--- config.mk ---
export PLATFORM = ihp-sg13g2
export DESIGN_NAME = finish_line_fsm
export DESIGN_NICKNAME = d
export VERILOG_FILES = /design/src/rtl/finish_line_fsm.sv
export SDC_FILE = /design/constraint.sdc
export NUM_CORES = 1
export LEC_CHECK = 0
export ABC_AREA = 1
export BUFFER_PORTS_ARGS = -buffer_cell sg13g2_buf_4
export CORE_UTILIZATION = 30
export CTS_CLUSTER_SIZE = 4
export DETAILED_ROUTE_END_ITERATION = 8
export HOLD_SLACK_MARGIN = 0.08
export PLACE_DENSITY = 0.52
export SLEW_MARGIN = 20
export SYNTH_ARGS = -nofsm -noshare
export SYNTH_HDL_FRONTEND = slang
export SYNTH_SLANG_ARGS = --single-unit
--- constraint.sdc ---
create_clock -name clk -period 2.85 [get_ports clk]
set_input_delay 0.1425 -clock clk [delete_from_list [all_inputs] [get_ports clk]]
set_output_delay 0.1425 -clock clk [all_outputs]
set_load 0.01 [all_outputs]
--- src/rtl/finish_line_fsm.sv ---
// Reaction-timer responder: measures lights-out to key press in ms as packed BCD,
// flags false starts and no-response. Optional best-time register under BEST_TIME_EN.
module finish_line_fsm #(
  parameter int unsigned SYNC_STAGES = 2,
  parameter logic [15:0] MAX_BCD     = 16'h9999
) (
  input  logic        clk,
  input  logic        reset,
  input  logic        tick_ms,
  input  logic        arm,
  input  logic        go,
  input  logic        trigger,
  output logic [15:0] result_bcd,
  output logic        busy,
  output logic        done,
  output logic        false_start,
  output logic        no_response,
  output logic [15:0] best_bcd
);

  localparam int unsigned BCD_W  = 16;
  localparam int unsigned DIGITS = 4;

  localparam logic [2:0] S_IDLE    = 3'd0;
  localparam logic [2:0] S_ARMED   = 3'd1;
  localparam logic [2:0] S_TIMING  = 3'd2;
  localparam logic [2:0] S_DONE    = 3'd3;
  localparam logic [2:0] S_FALSE   = 3'd4;
  localparam logic [2:0] S_TIMEOUT = 3'd5;

  // Decimal increment with ripple carry across all four nibbles
  function automatic logic [BCD_W-1:0] bcd_inc(input logic [BCD_W-1:0] v);
    logic [BCD_W-1:0] r;
    logic             carry;
    r     = v;
    carry = 1'b1;
    for (int i = 0; i < int'(DIGITS); i++) begin
      if (carry) begin
        if (r[i*4 +: 4] == 4'd9) begin
          r[i*4 +: 4] = 4'd0;
        end else begin
          r[i*4 +: 4] = r[i*4 +: 4] + 4'd1;
          carry       = 1'b0;
        end
      end
    end
    return r;
  endfunction

  logic [SYNC_STAGES-1:0] sync_q;
  logic                   key_d;
  logic                   synced;
  logic                   press;

  logic [2:0]       state, state_nxt;
  logic [BCD_W-1:0] result_nxt;
  logic             busy_nxt, done_nxt, false_nxt, nores_nxt;

  // Key synchroniser; released level is 1 so reset never fabricates a press
  always_ff @(posedge clk) begin
    if (reset) begin
      sync_q <= '1;
      key_d  <= 1'b1;
    end else begin
      sync_q <= {sync_q[SYNC_STAGES-2:0], trigger};
      key_d  <= synced;
    end
  end

  assign synced = sync_q[SYNC_STAGES-1];
  assign press  = key_d & ~synced;

  always_ff @(posedge clk) begin
    if (reset) begin
      state       <= S_IDLE;
      result_bcd  <= '0;
      busy        <= 1'b0;
      done        <= 1'b0;
      false_start <= 1'b0;
      no_response <= 1'b0;
    end else begin
      state       <= state_nxt;
      result_bcd  <= result_nxt;
      busy        <= busy_nxt;
      done        <= done_nxt;
      false_start <= false_nxt;
      no_response <= nores_nxt;
    end
  end

  // arm outranks everything; within ARMED/TIMING a press outranks go/tick
  always_comb begin
    state_nxt  = state;
    result_nxt = result_bcd;
    false_nxt  = false_start;
    nores_nxt  = no_response;
    done_nxt   = 1'b0;
    if (arm) begin
      state_nxt  = S_ARMED;
      result_nxt = '0;
      false_nxt  = 1'b0;
      nores_nxt  = 1'b0;
    end else begin
      case (state)
        S_ARMED: begin
          if (press) begin
            state_nxt = S_FALSE;
            false_nxt = 1'b1;
          end else if (go) begin
            state_nxt  = S_TIMING;
            result_nxt = '0;
          end
        end
        S_TIMING: begin
          if (press) begin
            state_nxt = S_DONE;
            done_nxt  = 1'b1;
          end else if (tick_ms) begin
            if (result_bcd == MAX_BCD) begin
              state_nxt = S_TIMEOUT;
              nores_nxt = 1'b1;
            end else begin
              result_nxt = bcd_inc(result_bcd);
            end
          end
        end
        default: ;
      endcase
    end
    busy_nxt = (state_nxt == S_ARMED) || (state_nxt == S_TIMING);
  end

`ifdef BEST_TIME_EN
  logic [BCD_W-1:0] best_q;
  logic             capture;

  // Packed BCD orders the same as unsigned binary, so a plain compare suffices
  assign capture = !arm && (state == S_TIMING) && press;

  always_ff @(posedge clk) begin
    if (reset) begin
      best_q <= 16'h9999;
    end else if (capture && (result_bcd < best_q)) begin
      best_q <= result_bcd;
    end
  end

  assign best_bcd = best_q;
`else
  assign best_bcd = 16'h9999;
`endif

endmodule

==> results of run 1 <==
-- where the power goes --
part,switching (mW),internal (mW)
registers,0.00251,0.494
logic,0.0321,0.0158
clock network,0.0786,0.0670
-- final timing paths --
check                                           from                           to  slack [ns]  depth (start not counted)
worst max-delay path                           reset   result_bcd[4]$_SDFFE_PP0P_        1.43                          8
worst max register to register   state[1]$_SDFF_PP0_  result_bcd[13]$_SDFFE_PP0P_        1.49                         10
worst min register to register  sync_q[0]$_SDFF_PP1_         sync_q[1]$_SDFF_PP1_        0.27                          1
worst min-delay path                         trigger         sync_q[0]$_SDFF_PP1_        0.10                          2
-- cells by family (layout without fill, tap and decap cells) --
kind of cell,after synthesis,count (layout),synth area share (%)
simple gates,113,113,34.29
buf+inv,41,58,10.34
flops,26,26,45.67
compound gates,25,25,8.133
other cells,2,42,0.5205
xor+xnor,2,2,1.041
-- sequential cells by signal (all words and copies together) (netlist names) --
signal	cells
no_response	1
sync_q	2
busy	1
done	1
false_start	1
state	3
result_bcd	16
key_d	1
-- synthesized netlist by cell type, drive strengths merged (2+ instances only) --
cell type	n	share of area, %
a21oi	19	6.2
o21ai	6	2.0
dfrbpq	26	46
nand2b	8	2.6
buf	18	4.9
nor2	32	8.6
and2	2	0.65
nor2b	8	2.9
nand4	3	1.2
nand3	11	3.6
nor3	11	4.1
xnor2	2	1.0
inv	23	5.4
nand2	37	10
-- metrics by stage --
| stage | cells | area [sq um] |
|---|---|---|
| 6_report | 266 | 3418 |
| 5_1_grt | 266 | 3418 |
| 3_3_place_gp | 258 | 3319 |
| 4_1_cts | 266 | 3418 |
| 2_1_floorplan | 249 | 3079 |
| 3_5_place_dp | 258 | 3319 |
-- layout make-up --
type,instances,share of cell area [%]
Clock buffer,5,2.123
Clock inverter,2,0.3185
Inverter,23,4.406
Multi-Input combinational cell,140,35.46
Sequential cell,26,37.26
Tie cell,42,8.917
Timing Repair Buffer,28,11.52
-- timing repair --
item,CTS,global route
setup endpoints to repair,0,0
hold buffers,1,0
endpoints found under the hold margin,2,0
-- metal layers --
| layer | global-route usage (%) | vias up |
|---|---|---|
| Metal1 | - | 747 |
| Metal4 | 0.05466 | 0 |
| Metal2 | 10.14 | 554 |
| Metal5 | 0 | - |
| Metal3 | 7.077 | 2 |
-- critical path, delay by kind of cell --
kind | cells | cell delay (ns)
AOI/OAI and AO/OA | 1 | 0.04
and+or+nand+nor | 3 | 0.46
buffers and inverters | 4 | 0.86
==> reports/results.tsv, run 1 <==
metric	value	unit
outcome	finished clean	
Total GRT Usage	4.225	%
max-slew violation count	0	
post-CTS setup buffer count	0	
CP max stage cell	dlygate4sd3_1	
drt initial violations	40	
clock sink count	26	
CP Capture Type	flip-flop	
Die W	131.4	microns
area of the multi-input gates	1212	sq um
tapcell count	0	
Worst Path Max Fanout	7	
crit share post-route	49.96	%
WL Metal3	2246	microns
HPWL Detailed	4037	microns
drt drc	0	
WS Path Type	input pin to flip-flop	
Final Hold Fails	0	
Peak VDD IR	0.9990	mV
vias in the first global route	1420	
Pleak	359.6	nW
initial cell density of the core	30.74	%
#FFs+latches synth	26	
Syn Area/Cell	13.34	sq um
DR top layer	Metal4	
die area	17270	sq um
commonest non-fill, non-tap cell in the layout	tiehi	
worst-skew pair later-pin latency	0.20	ns
GPL Wtd Cong	0.4745	
filler instances	621	
power per standard cell area	202.0	nW/um^2
Routed Antenna Nets	0	
RSZ-0062 raised after global routing	false	
clk_skew	0.003509	ns
first-pass GRT wire length	8287	microns
min Tclk post-route	1.424	ns
Peak Freq	702.4	MHz
Metal4 Routed Length	12	microns
via/cell ratio	4.898	
first-pass detailed-route iteration total	4	
H-tree levels	2	
CP Launch Type	input pin	
Max-slew headroom	87.77	%
area of the mapped netlist	2789	sq um
largest net degree at the start of global routing	8	
setup TNS	0	ns
WL/cell	18.60	microns
Top FF cell, synth	dfrbpq_1	
Layout Area Growth over Synthesis	22.58	%
Netlist cell types	24	
Seq/Total Area, Yosys	45.67	%
CTS Buffer Depth	2	
CTS buffer count	5	
critical-path cell list	dlygate4sd3_1 > buf_4 > nor2_1 > inv_1 > buf_1 > nor3_1 > nand2_1 > o21ai_1	
most frequent cells in the layout	tiehi (34), nand2_1 (32), nor2_1 (30), buf_4 (30), dfrbpq_1 (26)	
min-delay worst type	input pin to flip-flop	
Final Setup Violations	0	
Tot Pwr	0.6903	mW
DIE HEIGHT	131.4	microns
Min Hold Slack	0.1020	ns
Port Buffers	25	
proportion of layout cells with a drive suffix above 1	17.67	%
Net count, final	272	
clock slew at reported path FFs	0.05	ns
max_cap viols	0	
final setup slack of the worst path	1.426	ns
Critical Path RT	2.92	ns
Syn Inst Count	209	
total congestion overflow	0	
initial antenna violation count	0	
worst-margin pin slew	0.3066	ns
Resized Gates After CTS	0	
Core ar.	9072	sq um
post-route Metal2 wirelength	2690	microns
final wirelength	4948	microns
WP data arrival	1.49	ns
IO Pins	42	
Via Count	1303	
max incr delay on CP	0.36	ns
max-fanout violation count	0	
clock root cell	buf_4	
Finished Core Util	37.68	%
ANT cells	0	
Reg area	1274	sq um
num rows	25	
CTS tree	built	
pre-CTS setup slack	1.498	ns
YS warnings	1	
Power figures use the tool's default switching activity.
==> inputs of run 2 (changes only) <==
--- a/config.mk
+++ b/config.mk
@@ -5,13 +5,13 @@
 export SDC_FILE = /design/constraint.sdc
 export NUM_CORES = 1
 export LEC_CHECK = 0
-export ABC_AREA = 1
+export ABC_AREA = 0
 export BUFFER_PORTS_ARGS = -buffer_cell sg13g2_buf_4
 export CORE_UTILIZATION = 30
 export CTS_CLUSTER_SIZE = 4
 export DETAILED_ROUTE_END_ITERATION = 8
 export HOLD_SLACK_MARGIN = 0.08
-export PLACE_DENSITY = 0.52
+export PLACE_DENSITY = 0.51
 export SLEW_MARGIN = 20
 export SYNTH_ARGS = -nofsm -noshare
 export SYNTH_HDL_FRONTEND = slang
==> constraint.sdc (replaced) <==
create_clock -name clk -period 1.4 [get_ports clk]
set_input_delay 0.07 -clock clk [delete_from_list [all_inputs] [get_ports clk]]
set_output_delay 0.07 -clock clk [all_outputs]
set_load 0.01 [all_outputs]
==> run 2 against run 1 <==
  * Combinational power grew 120%
  * Non-clock buffer count is 30 higher
  * Die area is 8.0% higher
  * Highest routed layer unchanged
  * Synthesized area up 11%
  * Final cell count up 13%
  * Sequential share of layout area is 4.9 points lower
  * Synthesized cell count is 6.2% higher
  * Power is 110% higher
  * Core utilization is 1.8 points higher
  * First-iteration DRC count grew 100%
  * Global-route usage rose by 1.1 points
  * Routed wire length grew 40%
  * Critical endpoint is now result_bcd[9]$_SDFFE_PP0P_
==> reports/results.tsv, run 2 <==
metric	value	unit
max reg flops	16	
Syn Area/Cell	13.93	sq um
proportion of layout cells with a drive suffix above 1	12.67	%
Syn Inst Count	222	
Seq pwr share	70.7	%
count leader, synth	dfrbpq_1	
Via Count	1720	
outcome	finished clean	
tapcell count	0	
Reg with most FFs	result_bcd	
die area	18640	sq um
Reg area	1274	sq um
vias in the first global route	1809	
min Tclk post-route	1.298	ns
crit path capture	result_bcd[9]$_SDFFE_PP0P_	
setup TNS	0	ns
Cell Int Power	1.179	mW
#FFs+latches synth	26	
Port Buffers	25	
Placement Cell Area	3769	sq um
min-delay worst type	input pin to flip-flop	
RSZ-0062 raised after global routing	false	
Top FF cell, synth	dfrbpq_1	
crit share post-route	92.68	%
Crit Reg-Reg Endpoint	result_bcd[9]$_SDFFE_PP0P_	
Worst Path Max Fanout	5	
ANT cells	0	
num rows	26	
GPL Wtd Cong	0.4814	
Tot Pwr	1.422	mW
clock sink count	26	
largest net degree at the start of global routing	9	
filler instances	682	
max_cap viols	0	
drt drc	0	
WS Path Type	flip-flop to flip-flop	
Total GRT Usage	5.307	%
Final Setup Violations	0	
share of Yosys cell area claimed by the top area cell type	41.17	%
initial antenna violation count	0	
commonest non-fill, non-tap cell in the layout	tiehi	
clock slew at reported path FFs	0.05	ns
Routed Antenna Nets	0	
NetSw	0.2423	mW
H-tree levels	2	
clock root cell	buf_4	
most frequent cells in the layout	tiehi (34), buf_4 (30), buf_1 (27), dfrbpq_1 (26), nor2_1 (19)	
Critical Path RT	1.45	ns
Layout Area Growth over Synthesis	27.04	%
drt initial violations	81	
FF-to-FF Start	result_bcd[2]$_SDFFE_PP0P_	
initial cell density of the core	31.08	%
max-slew violation count	0	
worst-skew pair later-pin latency	0.20	ns
logic gate share of total power	7.5	%
IO Pins	42	
area of the multi-input gates	1564	sq um
cell taking the most area after synthesis	dfrbpq_1	
Seq/Total Area, Yosys	41.17	%
Peak Freq	770.7	MHz
top cells by area, synth	dfrbpq_1 (41%), buf_1 (5.9%), nand4_1 (5.3%), nor2_1 (4.5%), o21ai_1 (4.4%)	
Net count, final	306	
CTS buffer count	5	
CTS Buffer Depth	2	
Pleak	382.5	nW
DIE HEIGHT	136.5	microns
CP Launch Type	flip-flop	
Die W	136.5	microns
area of the mapped netlist	3094	sq um
worst-margin pin slew	0.1978	ns
worst setup path start	result_bcd[2]$_SDFFE_PP0P_	
Clock Power Share	21.7	%
Peak VDD IR	1.732	mV
power per standard cell area	361.8	nW/um^2
total congestion overflow	0	
CTS tree	built	
WL/cell	23.16	microns
cell area after layout	3930	sq um
Netlist cell types	28	
max-fanout violation count	0	
YS warnings	1	
reg2reg path depth	5	
first-pass GRT wire length	11100	microns
WP data arrival	1.35	ns
Core ar.	9954	sq um
via/cell ratio	5.733	
R2R setup slack	0.10	ns
Max-slew headroom	92.11	%
Top Registers	result_bcd (16), state (3), sync_q (2)	
first-pass detailed-route iteration total	4	
Sw Ratio	17.04	%
final wirelength	6949	microns
CP Capture Type	flip-flop	
clk_skew	0.005360	ns
HPWL Detailed	5488	microns
Final Hold Fails	0	
top cell types by occurrence after synthesis	dfrbpq_1 (26), buf_1 (25), nor2_1 (19), nand4_1 (15), o21ai_1 (15)	
[run 2: cell types whose count changed in the layout (fill, tap and decap cells not counted), sizes merged, moves of 6 or more]
cell | before | now
inv | 25 | 12
o21ai | 6 | 15
a21oi | 19 | 13
or2 | 0 | 7
nand2 | 37 | 12
nand4 | 3 | 15
nor4 | 0 | 7
nor2 | 32 | 19
buf | 32 | 60
[run 2: power groups by stage]
stage                     combinational [mW]  sequential (mW)  clock [mW]
after global routing                   0.122             1.00       0.350
after floorplan                       0.0682             1.02           0
after CTS                              0.104             1.00       0.328
final                                  0.107             1.01       0.309
after detailed placement              0.0982             1.02           0
after global placement                0.0986             1.02           0
[run 2: per-stage QoR]
stage	hold slack (ns)	util [%]	cells	worst slack, ns
2_1_floorplan	0.1259	-	262	0.1899
3_3_place_gp	0.2314	37.86	288	0.05685
3_5_place_dp	0.2340	37.86	288	0.06949
4_1_cts	0.08660	39.19	298	0.05804
5_1_grt	0.09851	39.48	300	0.01525
6_report	0.09548	39.48	300	0.1025
[run 2: worst min-delay path by stage]
stage           from                   to  depth (start not counted)
2_1_floorplan  reset  state[0]$_SDFF_PP0_                          1
3_3_place_gp   reset  state[0]$_SDFF_PP0_                          2
3_5_place_dp   reset  state[0]$_SDFF_PP0_                          2
4_1_cts          arm  state[0]$_SDFF_PP0_                          3
5_1_grt          arm      busy$_SDFF_PP0_                          3
6_report         arm  state[0]$_SDFF_PP0_                          3
[run 2: layer usage]
layer | vias up | part of all wire [%] | GRT usage, % | wire length [microns]
Metal5 | - | 0 | 0 | 0
Metal4 | 0 | 1.4 | 0 | 99
Metal3 | 28 | 48 | 9.244 | 3348
Metal2 | 785 | 50 | 12.29 | 3501
Metal1 | 907 | - | - | -
[run 2: kinds of logic after synthesis]
| group | count (synthesis) | share of synthesized area, % |
|---|---|---|
| AND/OR/NAND/NOR | 118 | 36.66 |
| AO/OA/AOI/OAI | 36 | 11.73 |
| multiplexers | 3 | 1.760 |
| flip-flops | 26 | 41.17 |
| other | 2 | 0.4692 |
| buffers and inverters | 37 | 8.211 |
[run 2: timing repair]
item | in CTS | in global routing
endpoints found under the hold margin | 4 | 0
setup endpoints to repair | 0 | 6
gates resized for setup | 0 | 4
setup buffers | 0 | 2
hold buffers | 3 | 0
[run 2: cell type report]
class / count / share of cell area (%)
sequential: 26 / 32.41
timing repair buffer: 58 / 16.53
tie: 42 / 7.756
inverter: 10 / 1.385
clock inverter: 2 / 0.2770
clock buffer: 5 / 1.847
multi-input combinational: 157 / 39.80
[run 2: worst max-delay path, stage by stage, from the launching register on]
cell      delay (ns)
dfrbpq_1        0.23
nand2b_1        0.18
nor4_2          0.22
a21o_1          0.21
nand4_1         0.13
a221oi_1        0.18
==> inputs of run 3 (changes only) <==
--- a/config.mk
+++ b/config.mk
@@ -7,11 +7,13 @@
 export LEC_CHECK = 0
 export ABC_AREA = 0
 export BUFFER_PORTS_ARGS = -buffer_cell sg13g2_buf_4
+export CELL_PAD_IN_SITES_DETAIL_PLACEMENT = 0
+export CELL_PAD_IN_SITES_GLOBAL_PLACEMENT = 1
 export CORE_UTILIZATION = 30
 export CTS_CLUSTER_SIZE = 4
 export DETAILED_ROUTE_END_ITERATION = 8
 export HOLD_SLACK_MARGIN = 0.08
-export PLACE_DENSITY = 0.51
+export PLACE_DENSITY = 0.63
 export SLEW_MARGIN = 20
 export SYNTH_ARGS = -nofsm -noshare
 export SYNTH_HDL_FRONTEND = slang
==> run 3 against run 2 <==
  * Combinational power fell by 7%
  * Die area did not move
  * First-iteration DRC count fell by 37%
  * Fmax rose by 0.87%
  * Non-clock buffer count fell by 5
  * Count of clock-buffer cells in the layout did not move
  * Sequential cell count did not move
  * Global-route usage rose by 0.13 points
  * Power rose by 0.17%
  * Final area fell by 1.0%
  * Via count fell by 3.2%
  * Critical path depth rose by 2
  * Critical path type is now input pin to flip-flop
  * Critical endpoint unchanged
  * Highest routed layer unchanged
==> reports/results.tsv, run 3 (synthesis results as in run 2) <==
metric	value	unit
WL/cell	23.30	microns
GPL Wtd Cong	0.4754	
HPWL Detailed	5443	microns
CTS Buffer Depth	2	
max reg flops	16	
WP data arrival	1.35	ns
Top Registers	result_bcd (16), state (3), sync_q (2)	
Peak Freq	777.4	MHz
power per standard cell area	366.1	nW/um^2
Hold Startpoint	arm	
ANT cells	0	
first-pass GRT wire length	11170	microns
Worst Hold End	busy$_SDFF_PP0_	
WS Path Type	input pin to flip-flop	
total congestion overflow	0	
DIE HEIGHT	136.5	microns
reg2reg path depth	5	
via/cell ratio	5.644	
post-route insts no fill	295	
CTS buffer count	5	
Layout Area Growth over Synthesis	25.75	%
final wirelength	6874	microns
final setup slack of the worst path	0.1137	ns
H-tree levels	2	
drt initial violations	51	
clk_skew	0.008695	ns
worst-skew pair later-pin latency	0.20	ns
Tot Pwr	1.424	mW
clock sink count	26	
Pleak	387.4	nW
initial antenna violation count	0	
Port Buffers	25	
Core ar.	9954	sq um
Routed Antenna Nets	0	
Net count, final	301	
proportion of layout cells with a drive suffix above 1	13.22	%
R2R setup slack	0.11	ns
clock root cell	buf_4	
dpl cells	285	
Max-slew headroom	91.59	%
worst setup path start	tick_ms	
commonest non-fill, non-tap cell in the layout	tiehi	
Reg with most FFs	result_bcd	
initial cell density of the core	31.08	%
first-pass detailed-route iteration total	4	
Total GRT Usage	5.440	%
Final Setup Violations	0	
max_cap viols	0	
max-slew violation count	0	
Peak VDD IR	4.319	mV
RSZ-0062 raised after global routing	false	
FF-to-FF Start	state[1]$_SDFF_PP0_	
Final Hold Fails	0	
Via Count	1665	
Worst Path Max Fanout	8	
IO Pins	42	
CTS tree	built	
CP Capture Type	flip-flop	
most frequent cells in the layout	tiehi (34), buf_4 (30), dfrbpq_1 (25), buf_1 (24), nor2_1 (18)	
outcome	finished clean	
Crit Reg-Reg Endpoint	result_bcd[9]$_SDFFE_PP0P_	
min Tclk post-route	1.286	ns
drt drc	0	
vias in the first global route	1792	
worst-margin pin slew	0.2109	ns
clock slew at reported path FFs	0.06	ns
CP Launch Type	input pin	
largest net degree at the start of global routing	9	
setup TNS	0	ns
crit share post-route	91.88	%
min-delay worst type	input pin to flip-flop	
num rows	26	
max-fanout violation count	0	
pre-CTS setup slack	0.1027	ns
Critical Path RT	1.47	ns
die area	18640	sq um
Die W	136.5	microns
hold depth	3	
tapcell count	0	
[run 3: cell count changes in the layout (fill, tap and decap cells not counted), sizes merged]
cell	previous run	this run
buf	60	55
[run 3: worst max path at each step]
| stage | to | slack, ns | cells after the start |
|---|---|---|---|
| final | result_bcd[9]$_SDFFE_PP0P_ | 0.11 | 7 |
| after global routing | result_bcd[9]$_SDFFE_PP0P_ | 0.007 | 5 |
| after CTS | result_bcd[11]$_SDFFE_PP0P_ | 0.08 | 6 |
| after detailed placement | result_bcd[9]$_SDFFE_PP0P_ | 0.10 | 5 |
| after global placement | result_bcd[11]$_SDFFE_PP0P_ | 0.09 | 6 |
| after floorplan | no_response$_SDFFE_PP0P_ | 0.19 | 6 |
[run 3: worst max-delay path, cell delays in order]
cell and delay [ns]:
dlygate4sd3_1 0.35, buf_4 0.10, nand3b_1 0.11, a221oi_1 0.19, buf_1 0.21, nand4_1 0.15
a221oi_1 0.17
[run 3: final cells by class]
type / count / area (sq um)
fill: 666 / 6064
multi-input combinational: 157 / 1577
tie: 42 / 304.8
timing repair buffer: 53 / 595.1
clock buffer: 5 / 72.58
clock inverter: 2 / 10.89
inverter: 10 / 54.43
sequential: 26 / 1276
[run 3: timing repair]
item	4_1_cts	5_1_grt
gates resized for setup	0	7
endpoints found under the hold margin	6	0
hold buffers	3	0
setup endpoints to repair	0	10
setup buffers	0	0
[run 3: report_power, final]
| group | switching [mW] | total (mW) | internal, mW |
|---|---|---|---|
| logic | 0.0637 | 0.0993 | 0.0355 |
| registers | 0.00448 | 1.01 | 1.00 |
| clock network | 0.182 | 0.320 | 0.137 |
[run 3: metal layers]
metal | global-route usage [%] | vias to the layer above | routed length [microns]
Metal4 | 0.1267 | 0 | 123
Metal3 | 9.380 | 26 | 3261
Metal2 | 12.60 | 743 | 3488
Metal5 | 0 | - | 0
Metal1 | - | 896 | -
[run 3: stage by stage]
| stage | utilization (%) | hold slack (ns) | area, sq um |
|---|---|---|---|
| 6_report | 39.08 | 0.09177 | 3890 |
| 5_1_grt | 39.08 | 0.09279 | 3890 |
| 4_1_cts | 38.79 | 0.09284 | 3861 |
| 3_5_place_dp | 37.46 | 0.2415 | 3729 |
| 3_3_place_gp | 37.46 | 0.2429 | 3729 |
| 2_1_floorplan | - | 0.1259 | 3384 |
